File: src/rtl/dcache_refill_ctrl.sv
// ---------------------------------------------------------------------------
// dcache_refill_ctrl
//
// Miss sequencer for the MEM-stage data cache. On a miss it writes back the
// dirty victim line, if there is one. It then refills the missing line one
// word at a time from main memory. Finally it writes the new tag. While it
// works, it holds the global pipeline stall high.
//
// Ports
//   clk, rst        clock; synchronous active-high reset
//   MemReqM         MEM-stage access is a load or store
//   AddrM           byte address of the MEM-stage access
//   HitM            tag compare hit (valid & tag match)
//   DirtyM          indexed victim line is valid and dirty
//   VictimAddrM     byte address of the victim line
//   mem_ack         main memory moved one word this cycle
//   stall           freeze PC and all pipeline registers
//   mem_req         word transfer request to main memory
//   mem_we          1 = writeback word, 0 = refill read
//   mem_addr        word-aligned main-memory byte address
//   wb_rd_idx       victim word index driven onto memory write data
//   fill_we         write returned memory data into the cache line
//   fill_word_idx   word index for fill_we
//   tag_we          write new tag, set valid, clear dirty
//   busy            sequencer not idle
//   miss_count      saturating miss counter
// ---------------------------------------------------------------------------
module dcache_refill_ctrl #(
  parameter int LINE_WORDS = 4
) (
  input  logic                          clk,
  input  logic                          rst,
  input  logic                          MemReqM,
  input  logic [31:0]                   AddrM,
  input  logic                          HitM,
  input  logic                          DirtyM,
  input  logic [31:0]                   VictimAddrM,
  input  logic                          mem_ack,
  output logic                          stall,
  output logic                          mem_req,
  output logic                          mem_we,
  output logic [31:0]                   mem_addr,
  output logic [$clog2(LINE_WORDS)-1:0] wb_rd_idx,
  output logic                          fill_we,
  output logic [$clog2(LINE_WORDS)-1:0] fill_word_idx,
  output logic                          tag_we,
  output logic                          busy,
  output logic [31:0]                   miss_count
);

  localparam int CNT_W = $clog2(LINE_WORDS);
  localparam int OFF_W = CNT_W + 2;
  localparam logic [CNT_W-1:0] CNT_LAST = CNT_W'(LINE_WORDS - 1);

  typedef enum logic [1:0] {
    S_IDLE,
    S_WB,
    S_REFILL,
    S_DONE
  } state_e;

  state_e            state_q, state_d;
  logic [CNT_W-1:0]  cnt_q, cnt_d;
  logic [31:0]       miss_base_q, miss_base_d;
  logic [31:0]       victim_base_q, victim_base_d;
  logic [31:0]       miss_count_q, miss_count_d;
  logic              miss;

  // The perf counter sticks at all-ones instead of wrapping to zero.
  function automatic logic [31:0] sat_inc(input logic [31:0] v);
    return (v == 32'hFFFF_FFFF) ? v : v + 32'd1;
  endfunction

  // Line bases keep their low bits at zero. Appending the word index and a
  // zero byte offset is therefore the same as base + 4*cnt, without a carry chain.
  function automatic logic [31:0] word_addr(input logic [31:0] base,
                                            input logic [CNT_W-1:0] idx);
    return {base[31:OFF_W], idx, 2'b00};
  endfunction

  function automatic logic [31:0] line_base(input logic [31:0] a);
    return {a[31:OFF_W], {OFF_W{1'b0}}};
  endfunction

  assign miss       = MemReqM & ~HitM;
  assign miss_count = miss_count_q;
  assign busy       = (state_q != S_IDLE);

  always_comb begin
    state_d       = state_q;
    cnt_d         = cnt_q;
    miss_base_d   = miss_base_q;
    victim_base_d = victim_base_q;
    miss_count_d  = miss_count_q;
    stall         = 1'b0;
    mem_req       = 1'b0;
    mem_we        = 1'b0;
    mem_addr      = 32'd0;
    wb_rd_idx     = '0;
    fill_we       = 1'b0;
    fill_word_idx = '0;
    tag_we        = 1'b0;

    unique case (state_q)
      S_IDLE: begin
        // Stall goes high in the same cycle as the miss. The MEM-stage
        // access then stays frozen until the line is ready.
        stall = miss;
        if (miss) begin
          miss_base_d   = line_base(AddrM);
          victim_base_d = line_base(VictimAddrM);
          cnt_d         = '0;
          miss_count_d  = sat_inc(miss_count_q);
          state_d       = DirtyM ? S_WB : S_REFILL;
        end
      end
      S_WB: begin
        stall     = 1'b1;
        mem_req   = 1'b1;
        mem_we    = 1'b1;
        mem_addr  = word_addr(victim_base_q, cnt_q);
        wb_rd_idx = cnt_q;
        if (mem_ack) begin
          if (cnt_q == CNT_LAST) begin
            cnt_d   = '0;
            state_d = S_REFILL;
          end else begin
            cnt_d = cnt_q + 1'b1;
          end
        end
      end
      S_REFILL: begin
        stall         = 1'b1;
        mem_req       = 1'b1;
        mem_addr      = word_addr(miss_base_q, cnt_q);
        fill_we       = mem_ack;
        fill_word_idx = cnt_q;
        if (mem_ack) begin
          if (cnt_q == CNT_LAST) begin
            cnt_d   = '0;
            state_d = S_DONE;
          end else begin
            cnt_d = cnt_q + 1'b1;
          end
        end
      end
      S_DONE: begin
        stall   = 1'b1;
        tag_we  = 1'b1;
        state_d = S_IDLE;
      end
      default: state_d = S_IDLE;
    endcase
  end

  always_ff @(posedge clk) begin
    if (rst) begin
      state_q       <= S_IDLE;
      cnt_q         <= '0;
      miss_base_q   <= '0;
      victim_base_q <= '0;
      miss_count_q  <= '0;
    end else begin
      state_q       <= state_d;
      cnt_q         <= cnt_d;
      miss_base_q   <= miss_base_d;
      victim_base_q <= victim_base_d;
      miss_count_q  <= miss_count_d;
    end
  end

endmodule

File: config.mk
export PLATFORM = ihp-sg13g2
export DESIGN_NAME = dcache_refill_ctrl
export DESIGN_NICKNAME = d
export VERILOG_FILES = /design/src/rtl/dcache_refill_ctrl.sv
export SDC_FILE = /design/constraint.sdc
export NUM_CORES = 1
export LEC_CHECK = 0
export ABC_CLOCK_PERIOD_IN_PS = 2400
export BUFFER_PORTS_ARGS = -buffer_cell sg13g2_buf_2
export CAP_MARGIN = 20
export CORE_UTILIZATION = 43
export DETAILED_ROUTE_END_ITERATION = 10
export PLACE_DENSITY = 0.69
export SLEW_MARGIN = 20
export SYNTH_ARGS = -nofsm -noshare
export SYNTH_HDL_FRONTEND = slang
export SYNTH_SLANG_ARGS = --single-unit
File: constraint.sdc
create_clock -name clk -period 2.4 [get_ports clk]
set_input_delay 0.48 -clock clk [delete_from_list [all_inputs] [get_ports clk]]
set_output_delay 0.48 -clock clk [all_outputs]
set_load 0.02 [all_outputs]
==> results of run 1 <==
-- final timing paths --
check | startpoint | end
min | miss_base_q[13] | miss_base_q[13]
max | state_q[0] | mem_addr[27]
min reg2reg | miss_base_q[13] | miss_base_q[13]
max reg2reg | miss_count[29] | miss_count[9]
-- metrics by stage --
| stage | util, % | hold WS, ns | total power, mW | setup slack (ns) |
|---|---|---|---|---|
| 2_1_floorplan | - | 0.2781 | 2.300 | 0.8529 |
| 3_3_place_gp | 53.75 | 0.2860 | 2.390 | 0.5385 |
| 3_5_place_dp | 53.75 | 0.2910 | 2.397 | 0.5440 |
| 4_1_cts | 57.63 | 0.2988 | 3.872 | 0.3059 |
| 5_1_grt | 57.63 | 0.3088 | 3.971 | 0.1350 |
| 6_report | 57.63 | 0.2980 | 3.845 | 0.3199 |
-- per-layer routing --
metal	wire, microns	share of wire (%)
Metal3	8323	44
Metal4	236	1.3
Metal2	10260	55
Metal5	0	0
-- layout make-up --
cell class                 instances  area (sq um)
clock buffer                      17         749.3
clock inverter                     4         21.77
fill                            1102          8419
inverter                          42         228.6
multi-input combinational        391          3642
sequential                        92          4507
tie                               94         682.2
timing repair buffer             189          1622
-- cell usage in the layout (no fill, tap or decap), types with 11 or more instances in the layout --
cell type,netlist,routed
inv_1,42,46
nand2_1,131,131
a21oi_1,70,70
nor3_1,15,15
buf_2,7,138
nor2b_1,16,16
tiehi,1,92
buf_16,0,16
buf_1,34,51
o21ai_1,11,11
mux2_1,17,17
nor2_1,33,33
and2_1,11,11
dfrbpq_1,92,92
a22oi_1,28,28
-- registers in the layout (all words and copies together), names as in the netlist --
name	cells
miss_count	32
victim_base_q	28
state_q	2
cnt_q	2
miss_base_q	28
-- power groups by stage --
stage	registers [mW]	clock network, mW	logic, mW
after floorplan	2.17	0	0.129
after global placement	2.18	0	0.213
after detailed placement	2.18	0	0.219
after CTS	2.16	1.49	0.219
after global routing	2.16	1.56	0.249
final	2.16	1.46	0.221
-- worst max-delay path, cell delays in order, from the launching register on --
cell	delay, ns
dfrbpq_1	0.23
inv_1	0.11
nor2_1	0.33
buf_2	0.24
buf_1	0.14
a22oi_1	0.10
inv_1	0.06
buf_2	0.10
-- logic make-up (layout without fill, tap and decap cells) --
logic type	count (synthesis)	count (layout)	share of synthesized area, %
compound gates	112	112	12.34
simple gates	259	259	25.23
xor+xnor	3	3	0.4975
other cells	2	94	0.1658
flops	92	92	51.49
mux	17	17	3.524
buf+inv	86	252	6.757
==> results by group, run 1 <==
Run status
  • Status: finished, violations left
  • Failing checks: max-fanout violations

Timing
  • F_max: around 0.48 GHz
  • Worst slew pin tran: just under 0.4 ns
  • Max Clock Skew: around 0.0083 ns
  • Max-fanout violation count: 1
  • Tcrit/Tclk final: 86.67%
  • Final TNS setup: 0 ns
  • Max-slew violations: 0
  • Crit path time final: between 2 and 2.5 ns
  • RSZ-0062 raised after global routing: false
  • Headroom to the max-slew limit: a little over four fifths
  • Finish-stage setup viols: 0
  • Fin. Hold Viols: 0

Drt
  • Final WL: around 19 mm
  • Vias per inst: around 5.3
  • Initial DRC Count: 242
  • DRC viols: 0
  • Via count: between 4000 and 5000
  • DR pass1 iterations: 4
  • Drt wl/cell: 22.71 microns
  • ANT nets after route: 0

Run
  • Max Cap Viol: 0

GRT
  • Vias in the first global route: between 4000 and 5000
  • Metal4 Track Usage GR: 0%
  • Metal2 usage: between 20% and 30%
  • GR peak layer: Metal2
  • Total GRT Usage: a little over 8%
  • Total grt overflow: 0
  • Antenna violations before repair: 0
  • First-pass GRT wire length: 29.40 mm
  • Metal3 Track Usage GR: 13.06%
  • Largest net degree at the start of global routing: 17

Clock tree
  • Clk sinks: 92
  • Htree depth: 4
  • CTS tree: done
  • Cts hold-fix bufs: 0
  • Worst skew pair latency: ~0.3 ns
  • Post-CTS Setup Bufs: 0
  • Clk buf depth: 2
  • CTS clk-pin slew, worst paths: about 0.030 ns
  • Post-CTS sizing: 0
  • CTS Buf Count: 17
  • CTS root buf: buf_8

Die
  • Die area: 31570 sq um
  • Row cnt: 37
  • Core Area: between 15000 and 20000 sq um
  • Tapcell Cnt: 0
  • Ports: ~140
  • Chip width: about 180 microns
  • Initial Util: 44.06%
  • Die height: 177.7 microns

Synthesis
  • Ys Warns: 1
  • Register area share after synthesis: 51.49%
  • Syn_area_per_cell: 15.33 sq um
  • Most common cell in the netlist: nand2_1
  • Cell taking the most area after synthesis: dfrbpq_1
  • Post-Syn Area: 8754 sq um
  • Yosys cell types: 33
  • Leading post-synthesis cells by cell area: dfrbpq_1 (51%), nand2_1 (11%), a21oi_1 (7.3%)
  • Primary FF master, synth: dfrbpq_1
  • Synth top cells by count: nand2_1 (131), dfrbpq_1 (92), a21oi_1 (70), inv_1 (42), buf_1 (34)
  • Yosys reg bits: 92
  • Synth top area share: 51.49%
  • Syn Inst Count: between 500 and 600

Finish
  • Design area: around 11000 sq um
  • Fraction of layout cells with a size suffix above 1: between 10% and 20%
  • Area Growth Syn to Fin: 30.82%
  • # diodes: 0
  • Total Nets Final: roughly 900
  • Final cell count without fillers: ~830

Power and ir drop
  • Sw Pwr: ~0.62 mW
  • Power density over cell area: 335.7 nW/um^2
  • Switching portion of total power: 16.16%
  • Internal power: between 3 and 4 mW
  • VDD IR max: 7344 uV
  • Static Leakage: ~600 nW
  • Flop pwr share: about 56%
  • Combinational power share: roughly 5.7%
  • Clk network pwr share: 38.1%

Critical path
  • Critical Path AT: between 1.5 and 2 ns
  • Critical Path End Type: primary output
  • Critical path type: reg -> out
  • Max Fanout on Critical Path: 8
  • Worst reg2reg path depth: 6
  • FF-to-FF setup slack: approximately 0.73 ns
  • Crit path launch type: flop
  • CP required: 1.92 ns

Placement
  • Placed cell area: between 10000 and 15000 sq um
  • Placed instance count: 808
  • PortBufs: between 100 and 150
  • Hpwl dp: 15.31 mm
  • Final Wtd Congestion: between 0.5 and 0.6

Min path
  • Worst hold path class: reg -> reg
  • WHS Path Cells: 2
(Power assumes the default switching activity.)
==> run 2: changes to the inputs <==
--- a/config.mk
+++ b/config.mk
@@ -5,10 +5,11 @@
 export SDC_FILE = /design/constraint.sdc
 export NUM_CORES = 1
 export LEC_CHECK = 0
-export ABC_CLOCK_PERIOD_IN_PS = 2400
+export ABC_CLOCK_PERIOD_IN_PS = 2300
 export BUFFER_PORTS_ARGS = -buffer_cell sg13g2_buf_2
 export CAP_MARGIN = 20
 export CORE_UTILIZATION = 43
+export CTS_CLUSTER_SIZE = 5
 export DETAILED_ROUTE_END_ITERATION = 10
 export PLACE_DENSITY = 0.69
 export SLEW_MARGIN = 20
==> constraint.sdc (replaced) <==
create_clock -name clk -period 2.3 [get_ports clk]
set_input_delay 0.46 -clock clk [delete_from_list [all_inputs] [get_ports clk]]
set_output_delay 0.46 -clock clk [all_outputs]
set_load 0.02 [all_outputs]
==> run 2 against run 1 <==
The flow still finishes with violations (max-fanout violations). Largest power group unchanged. Sequential power increased by 4%. Utilization increased by 0.30 points. Critical path type unchanged. Flip-flop and latch count unchanged. Combinational power increased by 6%. Non-clock buffer count increased by 5. Clock power increased by 5%. Critical endpoint is now mem_addr[2]. Worst hold slack about the same. Final cell count increased by 0.60%. Via count decreased by 0.14%. First-iteration DRC count decreased by 24%. Highest routed layer is now Metal5. Sequential share of layout area decreased by 0.20 points. Routed wire length decreased by 0.38%.
==> results by group, run 2 (same netlist as run 1, synthesis figures left out) <==
GRT
  • Vias in the first global route: 4666 (was 4663)
  • Total grt overflow: 0 (unchanged)
  • First-pass GRT wire length: 29.54 mm (was 29.40 mm)
  • Largest net degree at the start of global routing: 17 (unchanged)
  • Antenna violations before repair: 0 (unchanged)
  • Total GRT Usage: 8.160% (was 8.144%)

Drt
  • Via count: 4414 (was 4420)
  • Final WL: 18.75 mm (was 18.82 mm)
  • Metal4 WL post-DR: 252 microns (was 236 microns)
  • Wire length on Metal2: 10.20 mm (was 10.26 mm)
  • Metal3 wire len: 8.298 mm (was 8.323 mm)
  • Initial DRC Count: 184 (was 242)
  • Drt wl/cell: 22.49 microns (was 22.71 microns)
  • ANT nets after route: 0 (unchanged)
  • Vias per inst: 5.293 (was 5.332)
  • DR pass1 iterations: 4 (unchanged)
  • DRC viols: 0 (unchanged)

Finish
  • Total Nets Final: 902 (was 897)
  • Fraction of layout cells with a size suffix above 1: 19.54% (was 19.42%)
  • # diodes: 0 (unchanged)
  • FILL cells: 1111 (was 1102)
  • Max reg flops: 32 (unchanged)
  • Most common cell after layout, fill and taps aside: buf_2 (unchanged)
  • Area Growth Syn to Fin: 31.50% (was 30.82%)
  • Most frequent cells in the layout: buf_2 (138), nand2_1 (131), dfrbpq_1 (92), tiehi (92), a21oi_1 (70) (unchanged)

Power and ir drop
  • Static Leakage: 577.4 nW (was 585.4 nW)
  • Clk network pwr share: 38.0% (was 38.1%)
  • Total design power: 4.016 mW (was 3.845 mW)
  • Flop pwr share: 56.1% (was 56.2%)
  • VDD IR max: 13340 uV (was 7344 uV)
  • Internal power: 3.367 mW (was 3.223 mW)
  • Sw Pwr: 0.6483 mW (was 0.6213 mW)
  • Combinational power share: 5.9% (was 5.7%)
  • Switching portion of total power: 16.14% (was 16.16%)
  • Power density over cell area: 348.9 nW/um^2 (was 335.7 nW/um^2)

Clock tree
  • Clk sinks: 92 (unchanged)
  • Worst skew pair latency: 0.29 ns (was 0.30 ns)
  • Post-CTS sizing: 0 (unchanged)
  • CTS Buf Count: 17 (unchanged)
  • CTS tree: done (unchanged)
  • Post-CTS Setup Bufs: 0 (unchanged)
  • Cts hold-fix bufs: 0 (unchanged)
  • Htree depth: 4 (unchanged)
  • Clk buf depth: 2 (unchanged)
  • CTS clk-pin slew, worst paths: 0.03 ns (about the same)
  • CTS root buf: buf_8 (unchanged)

Timing
  • Tcrit/Tclk final: a little over four fifths
  • Max Clock Skew: 0.004010 ns (was 0.008333 ns)
  • Worst slew pin tran: 0.3651 ns (was 0.3901 ns)
  • F_max: about 0.52 GHz
  • Max-fanout violation count: 1 (unchanged)
  • Final TNS setup: 0 ns (unchanged)
  • Headroom to the max-slew limit: 85.44% (was 84.44%)
  • Crit path time final: approximately 1.9 ns
  • Finish-stage setup viols: 0 (unchanged)
  • Max-slew violations: 0 (unchanged)
  • RSZ-0062 raised after global routing: false (unchanged)
  • Fin. Hold Viols: 0 (unchanged)

Run status
  • Status: finished, violations left (unchanged)
  • Failing checks: max-fanout violations (unchanged)

Critical path
  • FF-to-FF setup slack: 0.64 ns (was 0.73 ns)
  • Critical Path End Type: primary output (unchanged)
  • Critical Path AT: 1.45 ns (was 1.60 ns)
  • Crit path cell chain: inv_1 -> nor2_1 -> buf_1 -> and2_1 -> nor2_1 -> inv_1 -> buf_2 (was inv_1 -> nor2_1 -> buf_2 -> buf_1 -> a22oi_1 -> inv_1 -> buf_2)
  • Crit path launch type: flop (unchanged)
  • CP required: 1.84 ns (was 1.92 ns)
  • Slowest-stage cell, CP: nor2_1 (unchanged)
  • Max Fanout on Critical Path: 8 (unchanged)
  • Max stage delay on crit path: 0.29 ns (was 0.33 ns)
  • Critical path type: reg -> out (unchanged)

Placement
  • Hpwl dp: 15.28 mm (was 15.31 mm)
  • Final Wtd Congestion: 0.5614 (was 0.5583)
  • PortBufs: 133 (unchanged)

Die
  • Tapcell Cnt: 0 (unchanged)
  • Row cnt: 37 (unchanged)
  • Die height: 177.7 microns (unchanged)
  • Core Area: 19870 sq um (unchanged)
  • Die area: 31570 sq um (unchanged)
  • Initial Util: 44.06% (unchanged)
  • Chip width: 177.7 microns (unchanged)
  • Ports: 144 (unchanged)

Min path
  • Worst hold path class: reg -> reg (unchanged)

Run
  • Max Cap Viol: 0 (unchanged)
[run 2: changes by cell type in the layout (fill, tap and decap cells not counted)]
| cell | before | now |
|---|---|---|
| buf_8 | 1 | 2 |
| buf_1 | 51 | 54 |
| buf_4 | 0 | 1 |
[run 2: worst paths after layout]
path / from / endpoint / cells past startpoint
setup / recovery: state_q[0] / mem_addr[2] / 7
hold / removal: miss_base_q[25] / miss_base_q[25] / 2
setup reg to reg: miss_count[0] / miss_count[15] / 6
hold reg to reg: miss_base_q[25] / miss_base_q[25] / 2
[run 2: layout make-up]
class | instances | area [sq um] | area share [%]
timing repair buffer | 194 | 1682 | 14.61
clock inverter | 4 | 21.77 | 0.1891
tie | 94 | 682.2 | 5.926
clock buffer | 17 | 749.3 | 6.509
multi-input combinational | 391 | 3642 | 31.63
inverter | 42 | 228.6 | 1.986
sequential | 92 | 4507 | 39.15
[run 2: metrics by stage]
stage	setup WS (ns)	utilization [%]	std cells	hold WS [ns]	instance area (sq um)
floorplan	0.7729	-	663	0.2781	9422
global placement	0.4603	54.05	813	0.2873	10740
detailed placement	0.4407	54.05	813	0.2902	10740
CTS	0.3204	57.93	834	0.2981	11510
global route	0.1967	57.93	834	0.3085	11510
finish	0.3853	57.93	834	0.2977	11510
[run 2: power groups by stage]
stage	clock network, mW	logic (mW)	registers (mW)
2_1_floorplan	0	0.135	2.27
3_3_place_gp	0	0.228	2.27
3_5_place_dp	0	0.233	2.27
4_1_cts	1.55	0.235	2.25
5_1_grt	1.61	0.265	2.26
6_report	1.53	0.235	2.25
[run 2: critical path, delay by kind of cell (launching register included)]
kind	cells	cell delay, ns
buf+inv	4	0.46
simple gates	3	0.47
flops	1	0.24
[run 2: layer usage]
metal	up-vias	share of wire [%]	GRT usage [%]
Metal4	2	1.3	0
Metal3	60	44	12.83
Metal5	-	0.0053	0
Metal1	2409	-	-
Metal2	1943	54	20.63
